## config.mk

```make
export PLATFORM = asap7
export DESIGN_NAME = nreg_write_arbiter
export DESIGN_NICKNAME = d
export VERILOG_FILES = /design/src/rtl/nreg_write_arbiter.sv
export SDC_FILE = /design/constraint.sdc
export NUM_CORES = 1
export LEC_CHECK = 0
export BUFFER_PORTS_ARGS = -buffer_cell BUFx2_ASAP7_75t_R
export CAP_MARGIN = 20
export CORE_ASPECT_RATIO = 0.8
export CORE_MARGIN = 0.75
export CORE_UTILIZATION = 54
export CORNER = BC
export DETAILED_ROUTE_END_ITERATION = 10
export PLACE_DENSITY = 0.88
export SLEW_MARGIN = 20
export SYNTH_ARGS = -nofsm -noshare
export SYNTH_HDL_FRONTEND = slang
export SYNTH_SLANG_ARGS = --single-unit
```

## constraint.sdc

```tcl
# times in ps, capacitances in fF
create_clock -name clk -period 290 [get_ports clk]
set_input_delay 58 -clock clk [delete_from_list [all_inputs] [get_ports clk]]
set_output_delay 58 -clock clk [all_outputs]
set_load 1 [all_outputs]
```

## src/rtl/nreg_write_arbiter.sv

```systemverilog
// nreg_write_arbiter
//   Shares one WIDTH-bit storage register among N_REQ writers. The writers are
//   arbitrated round-robin with a valid/ready handshake. A writer that asks to
//   lock keeps the grant for a bounded burst of at most MAX_HOLD grants. The
//   winning lane is registered into io_Q at the next clock edge.
//
// Ports
//   clk           rising-edge clock
//   reset         synchronous, active-high
//   io_req_valid  per-requester write request
//   io_req_lock   per-requester request to keep the grant next cycle
//   io_req_data   lane i = bits [i*WIDTH +: WIDTH]
//   io_req_ready  one-hot combinational grant; all zero while reset is high
//   io_Q          shared register contents
//   io_grant_vld  a write landed on the last edge
//   io_grant_id   index of the last writer (holds when no write happens)
//   io_wr_count   total accepted writes, saturating at all-ones
module nreg_write_arbiter #(
  parameter int unsigned N_REQ    = 4,
  parameter int unsigned WIDTH    = 8,
  parameter int unsigned MAX_HOLD = 4,
  parameter int unsigned CNT_W    = 16,
  localparam int unsigned IdW     = $clog2(N_REQ)
) (
  input  logic                   clk,
  input  logic                   reset,
  input  logic [N_REQ-1:0]       io_req_valid,
  input  logic [N_REQ-1:0]       io_req_lock,
  input  logic [N_REQ*WIDTH-1:0] io_req_data,
  output logic [N_REQ-1:0]       io_req_ready,
  output logic [WIDTH-1:0]       io_Q,
  output logic                   io_grant_vld,
  output logic [IdW-1:0]         io_grant_id,
  output logic [CNT_W-1:0]       io_wr_count
);

  localparam int unsigned HoldW = $clog2(MAX_HOLD + 1);

  typedef enum logic [0:0] {StArb, StHold} state_e;

  state_e             state_q, state_d;
  logic [IdW-1:0]     ptr_q, ptr_d;
  logic [IdW-1:0]     owner_q, owner_d;
  logic [HoldW-1:0]   hold_cnt_q, hold_cnt_d;
  logic [WIDTH-1:0]   q_q, q_d;
  logic               gvld_q, gvld_d;
  logic [IdW-1:0]     gid_q, gid_d;
  logic [CNT_W-1:0]   cnt_q, cnt_d;

  logic               found;
  logic [IdW-1:0]     gnt_idx;
  logic [IdW-1:0]     idx;

  // Arbitration and next-state
  always_comb begin
    found        = 1'b0;
    gnt_idx      = '0;
    idx          = '0;
    state_d      = state_q;
    ptr_d        = ptr_q;
    owner_d      = owner_q;
    hold_cnt_d   = hold_cnt_q;
    io_req_ready = '0;

    if (!reset) begin
      unique case (state_q)
        StArb: begin
          // First valid lane starting from the round-robin pointer.
          for (int unsigned k = 0; k < N_REQ; k++) begin
            idx = IdW'((32'(ptr_q) + k) % N_REQ);
            if (!found && io_req_valid[idx]) begin
              found   = 1'b1;
              gnt_idx = idx;
            end
          end
          if (found) begin
            ptr_d = IdW'((32'(gnt_idx) + 32'd1) % N_REQ);
            if (io_req_lock[gnt_idx] && (MAX_HOLD > 1)) begin
              state_d    = StHold;
              owner_d    = gnt_idx;
              hold_cnt_d = HoldW'(1);
            end
          end
        end
        StHold: begin
          // Only the owner may win; if it is idle the burst ends and the
          // cycle is lost rather than handed to another lane.
          if (io_req_valid[owner_q]) begin
            found      = 1'b1;
            gnt_idx    = owner_q;
            hold_cnt_d = hold_cnt_q + HoldW'(1);
            if (!(io_req_lock[owner_q] && (32'(hold_cnt_q) + 32'd1 < MAX_HOLD))) begin
              state_d = StArb;
            end
          end else begin
            state_d = StArb;
          end
        end
        default: state_d = StArb;
      endcase
    end

    if (found) begin
      io_req_ready[gnt_idx] = 1'b1;
    end
  end

  // Shared register and status
  always_comb begin
    q_d    = q_q;
    gvld_d = found;
    gid_d  = gid_q;
    cnt_d  = cnt_q;
    if (found) begin
      q_d   = io_req_data[32'(gnt_idx) * WIDTH +: WIDTH];
      gid_d = gnt_idx;
      if (cnt_q != {CNT_W{1'b1}}) begin
        cnt_d = cnt_q + CNT_W'(1);
      end
    end
  end

  always_ff @(posedge clk) begin
    if (reset) begin
      state_q    <= StArb;
      ptr_q      <= '0;
      owner_q    <= '0;
      hold_cnt_q <= '0;
      q_q        <= '0;
      gvld_q     <= 1'b0;
      gid_q      <= '0;
      cnt_q      <= '0;
    end else begin
      state_q    <= state_d;
      ptr_q      <= ptr_d;
      owner_q    <= owner_d;
      hold_cnt_q <= hold_cnt_d;
      q_q        <= q_d;
      gvld_q     <= gvld_d;
      gid_q      <= gid_d;
      cnt_q      <= cnt_d;
    end
  end

  assign io_Q         = q_q;
  assign io_grant_vld = gvld_q;
  assign io_grant_id  = gid_q;
  assign io_wr_count  = cnt_q;

endmodule

```

==> metrics.cfg, run 1 <==
[run_status]
status=finished, final reports clean

[clock_tree]
h-tree-depth=2
cts_tree=built
clkTransAtPathRegs_ps=24
cts_root_buffer=BUFx2
clkLatencyLatePin_ps=39
clockBufferDepth=2
clock_sinks=35
cts_made_buffers=5

[sta]
fmax_mhz=3540
relSlewSlack_pct=78.6
final.min_clock_period_ps=282
setup_violations=0
finalHoldViolations=0
worstMarginPinSlew_ps=68.3
timing.setup.tns_ps=0
fin_crit_sh_pct=97.4
rsz0062_at_grt=yes
finClkSkew_ps=3.52
final_max_slew_viol_count=0

[min_path]
worstHoldStart=io_wr_count[15]
hp-class=register to register

[critical_path]
rr_startpoint=owner_q[0]
critPathBufInv=1
startpoint_type=register
critPathKind=register to primary output
crit_arrival_ps=224
critical_path.max_stage_delay_ps=64
critPathSlowestCell=DFFHQNx2
crit_path_max_fanout=13
path_cells=OR4x1 -> NAND2x2 -> NOR2x2 -> AND2x2 -> BUFx2
crit_path_end_kind=primary output
startpoint=state_q
worstPathRequired_ps=232
crit_family=simple AND/OR/NAND/NOR gates

[global_routing]
grt_max_degree=29
grt_usage_pct=9.55
grt_pass1_wl_um=1090
grt_pass1_vias=2579
grt_remaining_overflow=0

[floorplan]
start_util_pct=56.5
die_h_um=8.53
die_area_um2=87.7
io_pins=73
rows=25
core_area_um2=59.0
die_x_um=10.3

[cells_and_area]
antennaDiodeCount=0
areaGrowthSynthToFinish_pct=22.8
drive_gt1_share_pct=50.1
design_area_um2=41.0
final_nets=402

[power]
worst_ir_drop_vdd_uv=5180
finalPower_mw=0.688
p_per_area_nw_per_um2=16800
power_frac_comb_pct=40.3
power.internal_mw=0.470
p_leak_nw=25.8
p_switching_mw=0.218
pwr-share-seq_pct=36.2
p_clk_share_pct=23.4
p_sw_share_pct=31.7

[logic_synthesis]
ys_types=32
synth_common_cells=INVx1, DFFHQNx1, OA21x2
synthCells=284
async_flop_share_pct=0
synth_area_leader_cell=DFFHQNx1
synthAdderAreaFrac_pct=0
synthFlopType=DFFHQNx1
yosysMostFrequentCell=INVx1
post_synth_and_or_nand_nor_area_fraction_pct=27.0
syn-num-nets=326
synth_top_area_share_pct=30.6
synth_comb_area_leader=compound AO/OA/AOI/OAI gates
yosys_warnings=1
synth_xor_xnor_area_share_pct=3.02
synth_compound_area_share_pct=29.9
synth_area_per_cell_um2=0.117
synth_seq_cells=35
synth_area_leaders=DFFHQNx1, OA21x2, OA211x2, OR3x1, INVx1
syn_area_um2=33.4
synth.yosys.seq_area_share_pct=30.6

[route]
drcViolationCount=0
final_antenna_net_count=0
num_vias=2727
post_drt_via_cell_ratio=6.64
routed_wirelength_um=662
wl_per_cell_um=1.61
dr.pass1.iters=3
drtIter0Drc=83

[run]
drv_cap=0

[place]
dp_hpwl_um=523
io_buffers=72
gp_congestion=0.566
place_area_um2=39.6

-- worst reg2reg max path, stage by stage, from the launching register on --
cell	delay (ps)
DFFHQNx2	46
BUFx3	18
NAND2x1	9
OA211x2	30
OA31x2	27
OR3x1	40
OR3x2	35
OR3x1	26
AOI21x1	10
-- power by group through the flow --
stage               Sequential, mW  Clock, mW  Combinational (mW)
finish                       0.249      0.161               0.277
detailed placement           0.256          0               0.273
global route                 0.251      0.168               0.291
CTS                          0.249      0.162               0.273
floorplan                    0.249          0               0.225
global placement             0.256          0               0.272
-- routing by layer --
| metal | wire, µm | GRT usage (%) | vias to the layer above | part of all wire, % |
|---|---|---|---|---|
| M1 | - | - | 1119 | - |
| M2 | 259 | 22.0 | 1374 | 39 |
| M3 | 294 | 17.9 | 189 | 44 |
| M4 | 73 | 3.02 | 45 | 11 |
| M5 | 35 | 3.47 | 0 | 5.3 |
| M6 | 0 | 0 | 0 | 0 |
| M7 | 0 | 0 | - | 0 |
-- worst paths after layout --
path,endpoint,slack (ps),depth (start not counted)
worst min register to register,io_wr_count[15],40,1
worst max-delay path,io_req_ready[2],8,5
worst min-delay path,io_wr_count[15],40,1
worst max register to register,io_wr_count[4],42,8
-- per-stage QoR --
stage / setup slack, ps / utilization [%] / std cells / hold WS, ps
2_1_floorplan: 43.9 / - / 284 / 37.3
3_3_place_gp: 17.5 / 67.1 / 401 / 38.5
3_5_place_dp: 14.9 / 67.1 / 401 / 39.2
4_1_cts: 0.909 / 69.0 / 409 / 39.9
5_1_grt: -0.115 / 69.4 / 411 / 41.4
6_report: 7.61 / 69.4 / 411 / 40.2
-- what timing repair did --
| action | in CTS | in global routing |
|---|---|---|
| gates resized for setup | 1 | 2 |
| setup buffers | 0 | 2 |
| endpoints found under the setup margin | 1 | 4 |
| hold buffers | 0 | 0 |
-- state kept, by name, indices dropped and copies added (netlist names) --
register,flops
io_grant_id,2
owner_q,2
io_Q,8
io_wr_count,16
io_grant_vld,1
hold_cnt_q,3
ptr_q,2
state_q,1
-- logic make-up (layout without fill, tap and decap cells) --
| kind of cell | count (synthesis) | count (layout) |
|---|---|---|
| AND/OR/NAND/NOR | 98 | 98 |
| AO/OA/AOI/OAI | 87 | 87 |
| buffers and inverters | 58 | 135 |
| flip-flops | 35 | 35 |
| XOR/XNOR | 6 | 6 |
-- cells in the final DEF, fill, tap and decap left out, types with 5 or more instances in the layout --
master | netlist | layout
BUFx2 | 11 | 78
INVx1 | 42 | 42
OA21x2 | 33 | 33
DFFHQNx1 | 35 | 32
OR3x1 | 22 | 22
OA211x2 | 18 | 18
NAND2x1 | 17 | 17
AND2x2 | 17 | 17
AND3x1 | 13 | 13
AO21x1 | 12 | 12
BUFx3 | 1 | 12
OAI21x1 | 9 | 9
NOR2x1 | 8 | 8
OR4x1 | 5 | 5
OR2x2 | 5 | 5
-- layout make-up --
cell class                      count  area [µm²]
Clock buffer                        8        1.11
Tap cell                           50        1.46
Sequential cell                    35        10.2
Multi-Input combinational cell    191        20.0
Inverter                           43        1.90
Fill cell                         321        18.1
Timing Repair Buffer               84        6.30
(Power assumes the default switching activity.)
==> run 2, diff against run 1 <==
Settings changed: CORE_UTILIZATION 54 to 48, CTS_CLUSTER_DIAMETER set to 8, GPL_TIMING_DRIVEN set to 0, PLACE_DENSITY 0.88 to 0.83.
Clock period 290 ps to 230 ps, I/O delays scaled along.
==> run 2 against run 1 <==
The flow now finishes with violations (setup timing). Clock-buffer cell count decreased by 2. Total power increased by 25%. Hold slack got worse by 0.58 ps. First-iteration DRC count decreased by 27%. Sequential cell count unchanged. Critical path type unchanged.
==> metrics.cfg, run 2 (synthesized netlist as in run 1, its figures left out) <==
[run_status]
status=complete, but fails checks
failed_checks=setup timing

[route]
drcViolationCount=0  ; unchanged
final_antenna_net_count=0  ; unchanged
drtIter0Drc=61  ; -27%
dr.pass1.iters=4  ; +1
routed_wirelength_um=696  ; +5.1%
post_drt_via_cell_ratio=6.55  ; -1.3%
wl_per_cell_um=1.60  ; -0.89%
num_vias=2854  ; +4.7%

[sta]
worstMarginPinSlew_ps=53.0  ; -15.3 ps
final.min_clock_period_ps=266
relSlewSlack_pct=83.4  ; +4.8 points
setup_violations=12  ; +12
rsz0062_at_grt=yes
fmax_mhz=3760
finClkSkew_ps=3.65  ; +0.125 ps
final_max_slew_viol_count=0  ; unchanged
finalWorstSetupSlack_ps=-35.9  ; -43.5 ps
fin_crit_sh_pct=116
finalHoldViolations=0  ; unchanged

[global_routing]
grt_max_degree=13  ; -55%
grt_pass1_vias=2747  ; +6.5%
grt_usage_pct=9.11  ; -0.44 points
grt_pass1_wl_um=1130  ; +3.7%
grt_remaining_overflow=0  ; unchanged

[cells_and_area]
drive_gt1_share_pct=53.4  ; +3.3 points
nFillCells=355  ; +11%
largest_reg_flops=16  ; unchanged
layout_common_cells=BUFx2, INVx1, OA21x2, DFFHQNx1, BUFx3
antennaDiodeCount=0  ; unchanged
layout_commonest_cell=BUFx2
final_cells=436  ; +6.1%
areaGrowthSynthToFinish_pct=29.1
final_nets=423  ; +5.2%

[clock_tree]
clkTransAtPathRegs_ps=26  ; +3 ps
clock_sinks=35  ; unchanged
cts_made_buffers=5  ; unchanged
hold_buffers=0  ; unchanged
h-tree-depth=2  ; unchanged
clkLatencyLatePin_ps=40  ; about the same
clockBufferDepth=2  ; unchanged
cts_tree=built
cts_root_buffer=BUFx2

[place]
dp_hpwl_um=530  ; +1.2%
io_buffers=71  ; -1.4%
place_ws_ps=-34.9  ; -49.8 ps
gp_congestion=0.576  ; +1.6%
dp_cells=409  ; +2.0%

[floorplan]
start_util_pct=49.3  ; -7.2 points
core_area_um2=67.7  ; +15%
die_x_um=10.8  ; +5.2%
io_pins=73  ; unchanged
die_h_um=8.96  ; +5.0%
die_area_um2=96.9  ; +10%
rows=27  ; +8.0%

[critical_path]
critPathKind=register to primary output
r2r_slack_ps=-15  ; -57 ps
crit_path_end_kind=primary output
reg2reg_depth=10  ; +2
crit_arrival_ps=220  ; -4 ps
startpoint_type=register
worstPathRequired_ps=184  ; -48 ps
crit_path_max_fanout=7  ; -6

[power]
power_frac_comb_pct=46.7  ; +6.4 points
worst_ir_drop_vdd_uv=5280  ; +2.1%
p_leak_nw=28.1  ; +8.7%
pwr-share-seq_pct=35.7  ; -0.5 points
p_switching_mw=0.293  ; +34%
p_per_area_nw_per_um2=20000  ; +19%
power.internal_mw=0.569  ; +21%
p_sw_share_pct=34.0  ; +2.3 points
p_clk_share_pct=17.6  ; -5.8 points

[min_path]
hp-class=register to register
whs_path_depth=1  ; unchanged

[run]
drv_cap=0  ; unchanged

==> run 2: changes by cell type in the layout (fill, tap and decap cells not counted), sizes merged <==
cell	delta
BUF	+19
INV	+2
==> run 2: critical path, cell delays in order, from the launching register on <==
cell,delay (ps)
DFFHQNx2,55
AO21x1,22
NAND2x1,10
OA21x2,19
NAND2x1,9
AO21x1,21
BUFx6f,16
AND3x1,13
BUFx3,13
==> run 2: power groups by stage <==
stage | logic (mW) | clock network, mW | registers (mW)
4_1_cts | 0.383 | 0.153 | 0.307
6_report | 0.402 | 0.152 | 0.308
5_1_grt | 0.419 | 0.160 | 0.310
3_5_place_dp | 0.351 | 0 | 0.318
3_3_place_gp | 0.348 | 0 | 0.317
2_1_floorplan | 0.284 | 0 | 0.314
==> run 2: path summary, 6_finish.rpt <==
check             startpoint               to
max reg2reg       owner_q[0]   io_wr_count[4]
min          io_wr_count[15]  io_wr_count[15]
min reg2reg  io_wr_count[15]  io_wr_count[15]
max                 ptr_q[0]  io_req_ready[0]
==> run 2: layer usage <==
| layer | global-route usage, % | vias up | wire (µm) |
|---|---|---|---|
| M2 | 21.0 | 1464 | 264 |
| M3 | 18.0 | 185 | 323 |
| M6 | 0 | 0 | 0 |
| M5 | 2.57 | 0 | 27 |
| M7 | 0 | - | 0 |
| M1 | - | 1162 | - |
| M4 | 2.50 | 43 | 81 |
==> run 2: what timing repair did <==
item | 4_1_cts | 5_1_grt
endpoints found under the setup margin | 20 | 21
setup buffers | 13 | 9
gates resized for setup | 14 | 4
pin swaps | 10 | 13
==> run 2: final cells by class <==
class	instances	area (µm²)	share of cell area, %
multi-input combinational	191	20.1	46.6
inverter	43	1.91	4.43
clock inverter	2	0.175	0.406
timing repair buffer	93	7.20	16.7
tap	54	1.57	3.66
sequential	35	10.2	23.8
buffer	12	1.28	2.98
clock buffer	6	0.598	1.39
==> run 2: through the flow <==
stage / hold slack (ps) / utilization, % / total power, mW / instance area (µm²) / setup TNS, ps
after global routing: 41.4 / 63.6 / 0.890 / 43.1 / -306
after CTS: 39.9 / 62.4 / 0.843 / 42.3 / -142
final: 39.6 / 63.6 / 0.861 / 43.1 / -207
after detailed placement: 39.0 / 59.2 / 0.669 / 40.1 / -445
after floorplan: 37.3 / - / 0.598 / 33.4 / 0
after global placement: 38.7 / 59.2 / 0.665 / 40.1 / -423
==> run 3, diff against run 2 <==
Settings changed: GPL_TIMING_DRIVEN 0 to not set, PLACE_DENSITY 0.83 to not set, PLACE_DENSITY_LB_ADDON set to 0.25.
==> run 3 against run 2 <==
The flow still finishes with violations (setup timing). Core utilization is 3.2 points higher. Total power is 6.0% higher. Critical path depth is 1 lower. Design area is 5.1% higher. Final cell count is 6.0% higher. Sequential power hardly changed. Worst setup slack better by 5.4 ps. Largest cell class unchanged. Sequential cell count stayed put. Die area stayed put. Routed wire length is 4.6% higher.
==> metrics.cfg, run 3 (synthesized netlist as in run 1, its figures left out) <==
[run_status]
status=complete, but fails checks
failed_checks=setup timing

[sta]
relSlewSlack_pct=81.6  ; -1.8 points
worstMarginPinSlew_ps=58.9  ; +5.83 ps
finalHoldViolations=0  ; unchanged
finalWorstSetupSlack_ps=-30.5  ; +5.37 ps
rsz0062_at_grt=yes
fin_hold_ws_ps=32.4  ; -7.25 ps
setup_violations=11  ; -1
final.min_clock_period_ps=261  ; -5.37 ps
finClkSkew_ps=4.02  ; +0.377 ps
fmax_mhz=3840  ; +2.1%
fin_crit_sh_pct=113  ; -2.3 points
final_max_slew_viol_count=0  ; unchanged

[clock_tree]
clock_sinks=35  ; unchanged
cts_made_buffers=5  ; unchanged
h-tree-depth=2  ; unchanged
cts_root_buffer=BUFx2
cts_tree=built
clockBufferDepth=2  ; unchanged
clkLatencyLatePin_ps=40  ; about the same
clkTransAtPathRegs_ps=28  ; +2 ps

[route]
drcViolationCount=0  ; unchanged
wl_per_cell_um=1.58  ; -1.3%
dr.pass1.iters=4  ; unchanged
final_antenna_net_count=0  ; unchanged
drtIter0Drc=48  ; -21%
routed_wirelength_um=728  ; +4.6%
num_vias=3038  ; +6.4%
post_drt_via_cell_ratio=6.58  ; +0.46%

[critical_path]
r2r-end=io_wr_count[2]
worstPathRequired_ps=184  ; about the same
critical_path.max_stage_delay_ps=48  ; -6 ps
reg2reg_depth=8  ; -2
crit_path_max_fanout=5  ; -2
rr_startpoint=owner_q[0]
startpoint=ptr_q[1]
critPathSlowestCell=DFFHQNx1
path_cells=INVx1 -> AO221x1 -> AOI211x1 -> NOR2x2 -> BUFx6f -> NOR2x1 -> BUFx3
critPathKind=register to primary output
r2r_slack_ps=-10  ; +5 ps
crit_arrival_ps=215  ; -5 ps
cp-endpoint=io_req_ready[3]
crit_path_end_kind=primary output
startpoint_type=register

[cells_and_area]
drive_gt1_share_pct=56.6  ; +3.2 points
final_nets=449  ; +6.1%
final_cells=462  ; +6.0%
layout_commonest_cell=BUFx2
layout_common_cells=BUFx2, BUFx3, INVx1, OA21x2, DFFHQNx1
areaGrowthSynthToFinish_pct=35.7
largest_reg_flops=16  ; unchanged
antennaDiodeCount=0  ; unchanged

[global_routing]
grt_remaining_overflow=0  ; unchanged
grt_pass1_vias=2847  ; +3.6%
grt_pass1_wl_um=1160  ; +2.9%
grt_max_degree=29  ; +16
grt_usage_pct=9.30  ; +0.18 points

[power]
worst_ir_drop_vdd_uv=5530  ; +4.8%
p_leak_nw=30.4  ; +8.4%
p_per_area_nw_per_um2=20200  ; +0.85%

[place]
place_ws_ps=-20.7  ; +14.1 ps
gp_congestion=0.624  ; +8.5%
dp_hpwl_um=563  ; +6.4%
dp_cells=437  ; +6.8%
io_buffers=72  ; +1.4%

[floorplan]
core_area_um2=67.7  ; unchanged
start_util_pct=49.3  ; unchanged
die_h_um=8.96  ; unchanged
io_pins=73  ; unchanged
rows=27  ; unchanged
die_x_um=10.8  ; unchanged
die_area_um2=96.9  ; unchanged

[run]
drv_cap=0  ; unchanged

[min_path]
hp-class=primary input to register

[run 3: changes by cell type in the layout (fill, tap and decap cells not counted), sizes merged]
| cell | change |
|---|---|
| BUF | +26 |
[run 3: worst min-delay path by stage]
| stage | from | to | cells past startpoint |
|---|---|---|---|
| floorplan | io_wr_count[4] | io_wr_count[4] | 1 |
| global placement | io_wr_count[15] | io_wr_count[15] | 1 |
| detailed placement | io_wr_count[15] | io_wr_count[15] | 1 |
| CTS | reset | ptr_q[0] | 2 |
| global route | reset | ptr_q[0] | 2 |
| finish | reset | ptr_q[0] | 2 |
[run 3: metrics by stage]
| stage | power, mW | TNS [ps] | utilization [%] | cell area (µm²) |
|---|---|---|---|---|
| 4_1_cts | 0.894 | -167 | 65.7 | 44.5 |
| 3_5_place_dp | 0.717 | -229 | 62.9 | 42.6 |
| 6_report | 0.913 | -156 | 66.8 | 45.3 |
| 5_1_grt | 0.942 | -228 | 66.8 | 45.3 |
| 2_1_floorplan | 0.598 | 0 | - | 33.4 |
| 3_3_place_gp | 0.714 | -142 | 62.9 | 42.6 |
[run 3: layout make-up]
class / instances / area, µm²
fill: 383 / 22.5
sequential: 35 / 10.2
timing repair buffer: 131 / 10.6
inverter: 43 / 1.90
clock inverter: 2 / 0.175
tap: 54 / 1.57
multi-input combinational: 191 / 20.2
clock buffer: 6 / 0.598
[run 3: timing repair]
item | CTS | global route
resized for setup | 9 | 4
gates cloned | 0 | 0
hold buffers | 0 | 0
setup endpoints to repair | 6 | 27
setup buffers | 10 | 13
pin swaps | 9 | 14
[run 3: worst max-delay path: cells and delay by family (launching register included)]
family / cells / cell delay, ps
AO/OA/AOI/OAI: 2 / 53
AND/OR/NAND/NOR: 2 / 28
buffers and inverters: 3 / 42
flip-flops: 1 / 48
[run 3: report_power, final]
part | switching, mW | total [mW] | internal (mW)
combinational | 0.188 | 0.450 | 0.262
clock | 0.0890 | 0.154 | 0.0652
sequential | 0.0289 | 0.308 | 0.279
[run 3: layer usage]
metal	global-route usage [%]	part of all wire (%)	wire length, µm	vias up
M1	-	-	-	1215
M2	21.0	38	273	1574
M3	18.4	46	337	197
M4	2.41	11	82	52
M5	3.11	4.8	35	0
M6	0	0	0	0
M7	0	0	0	-
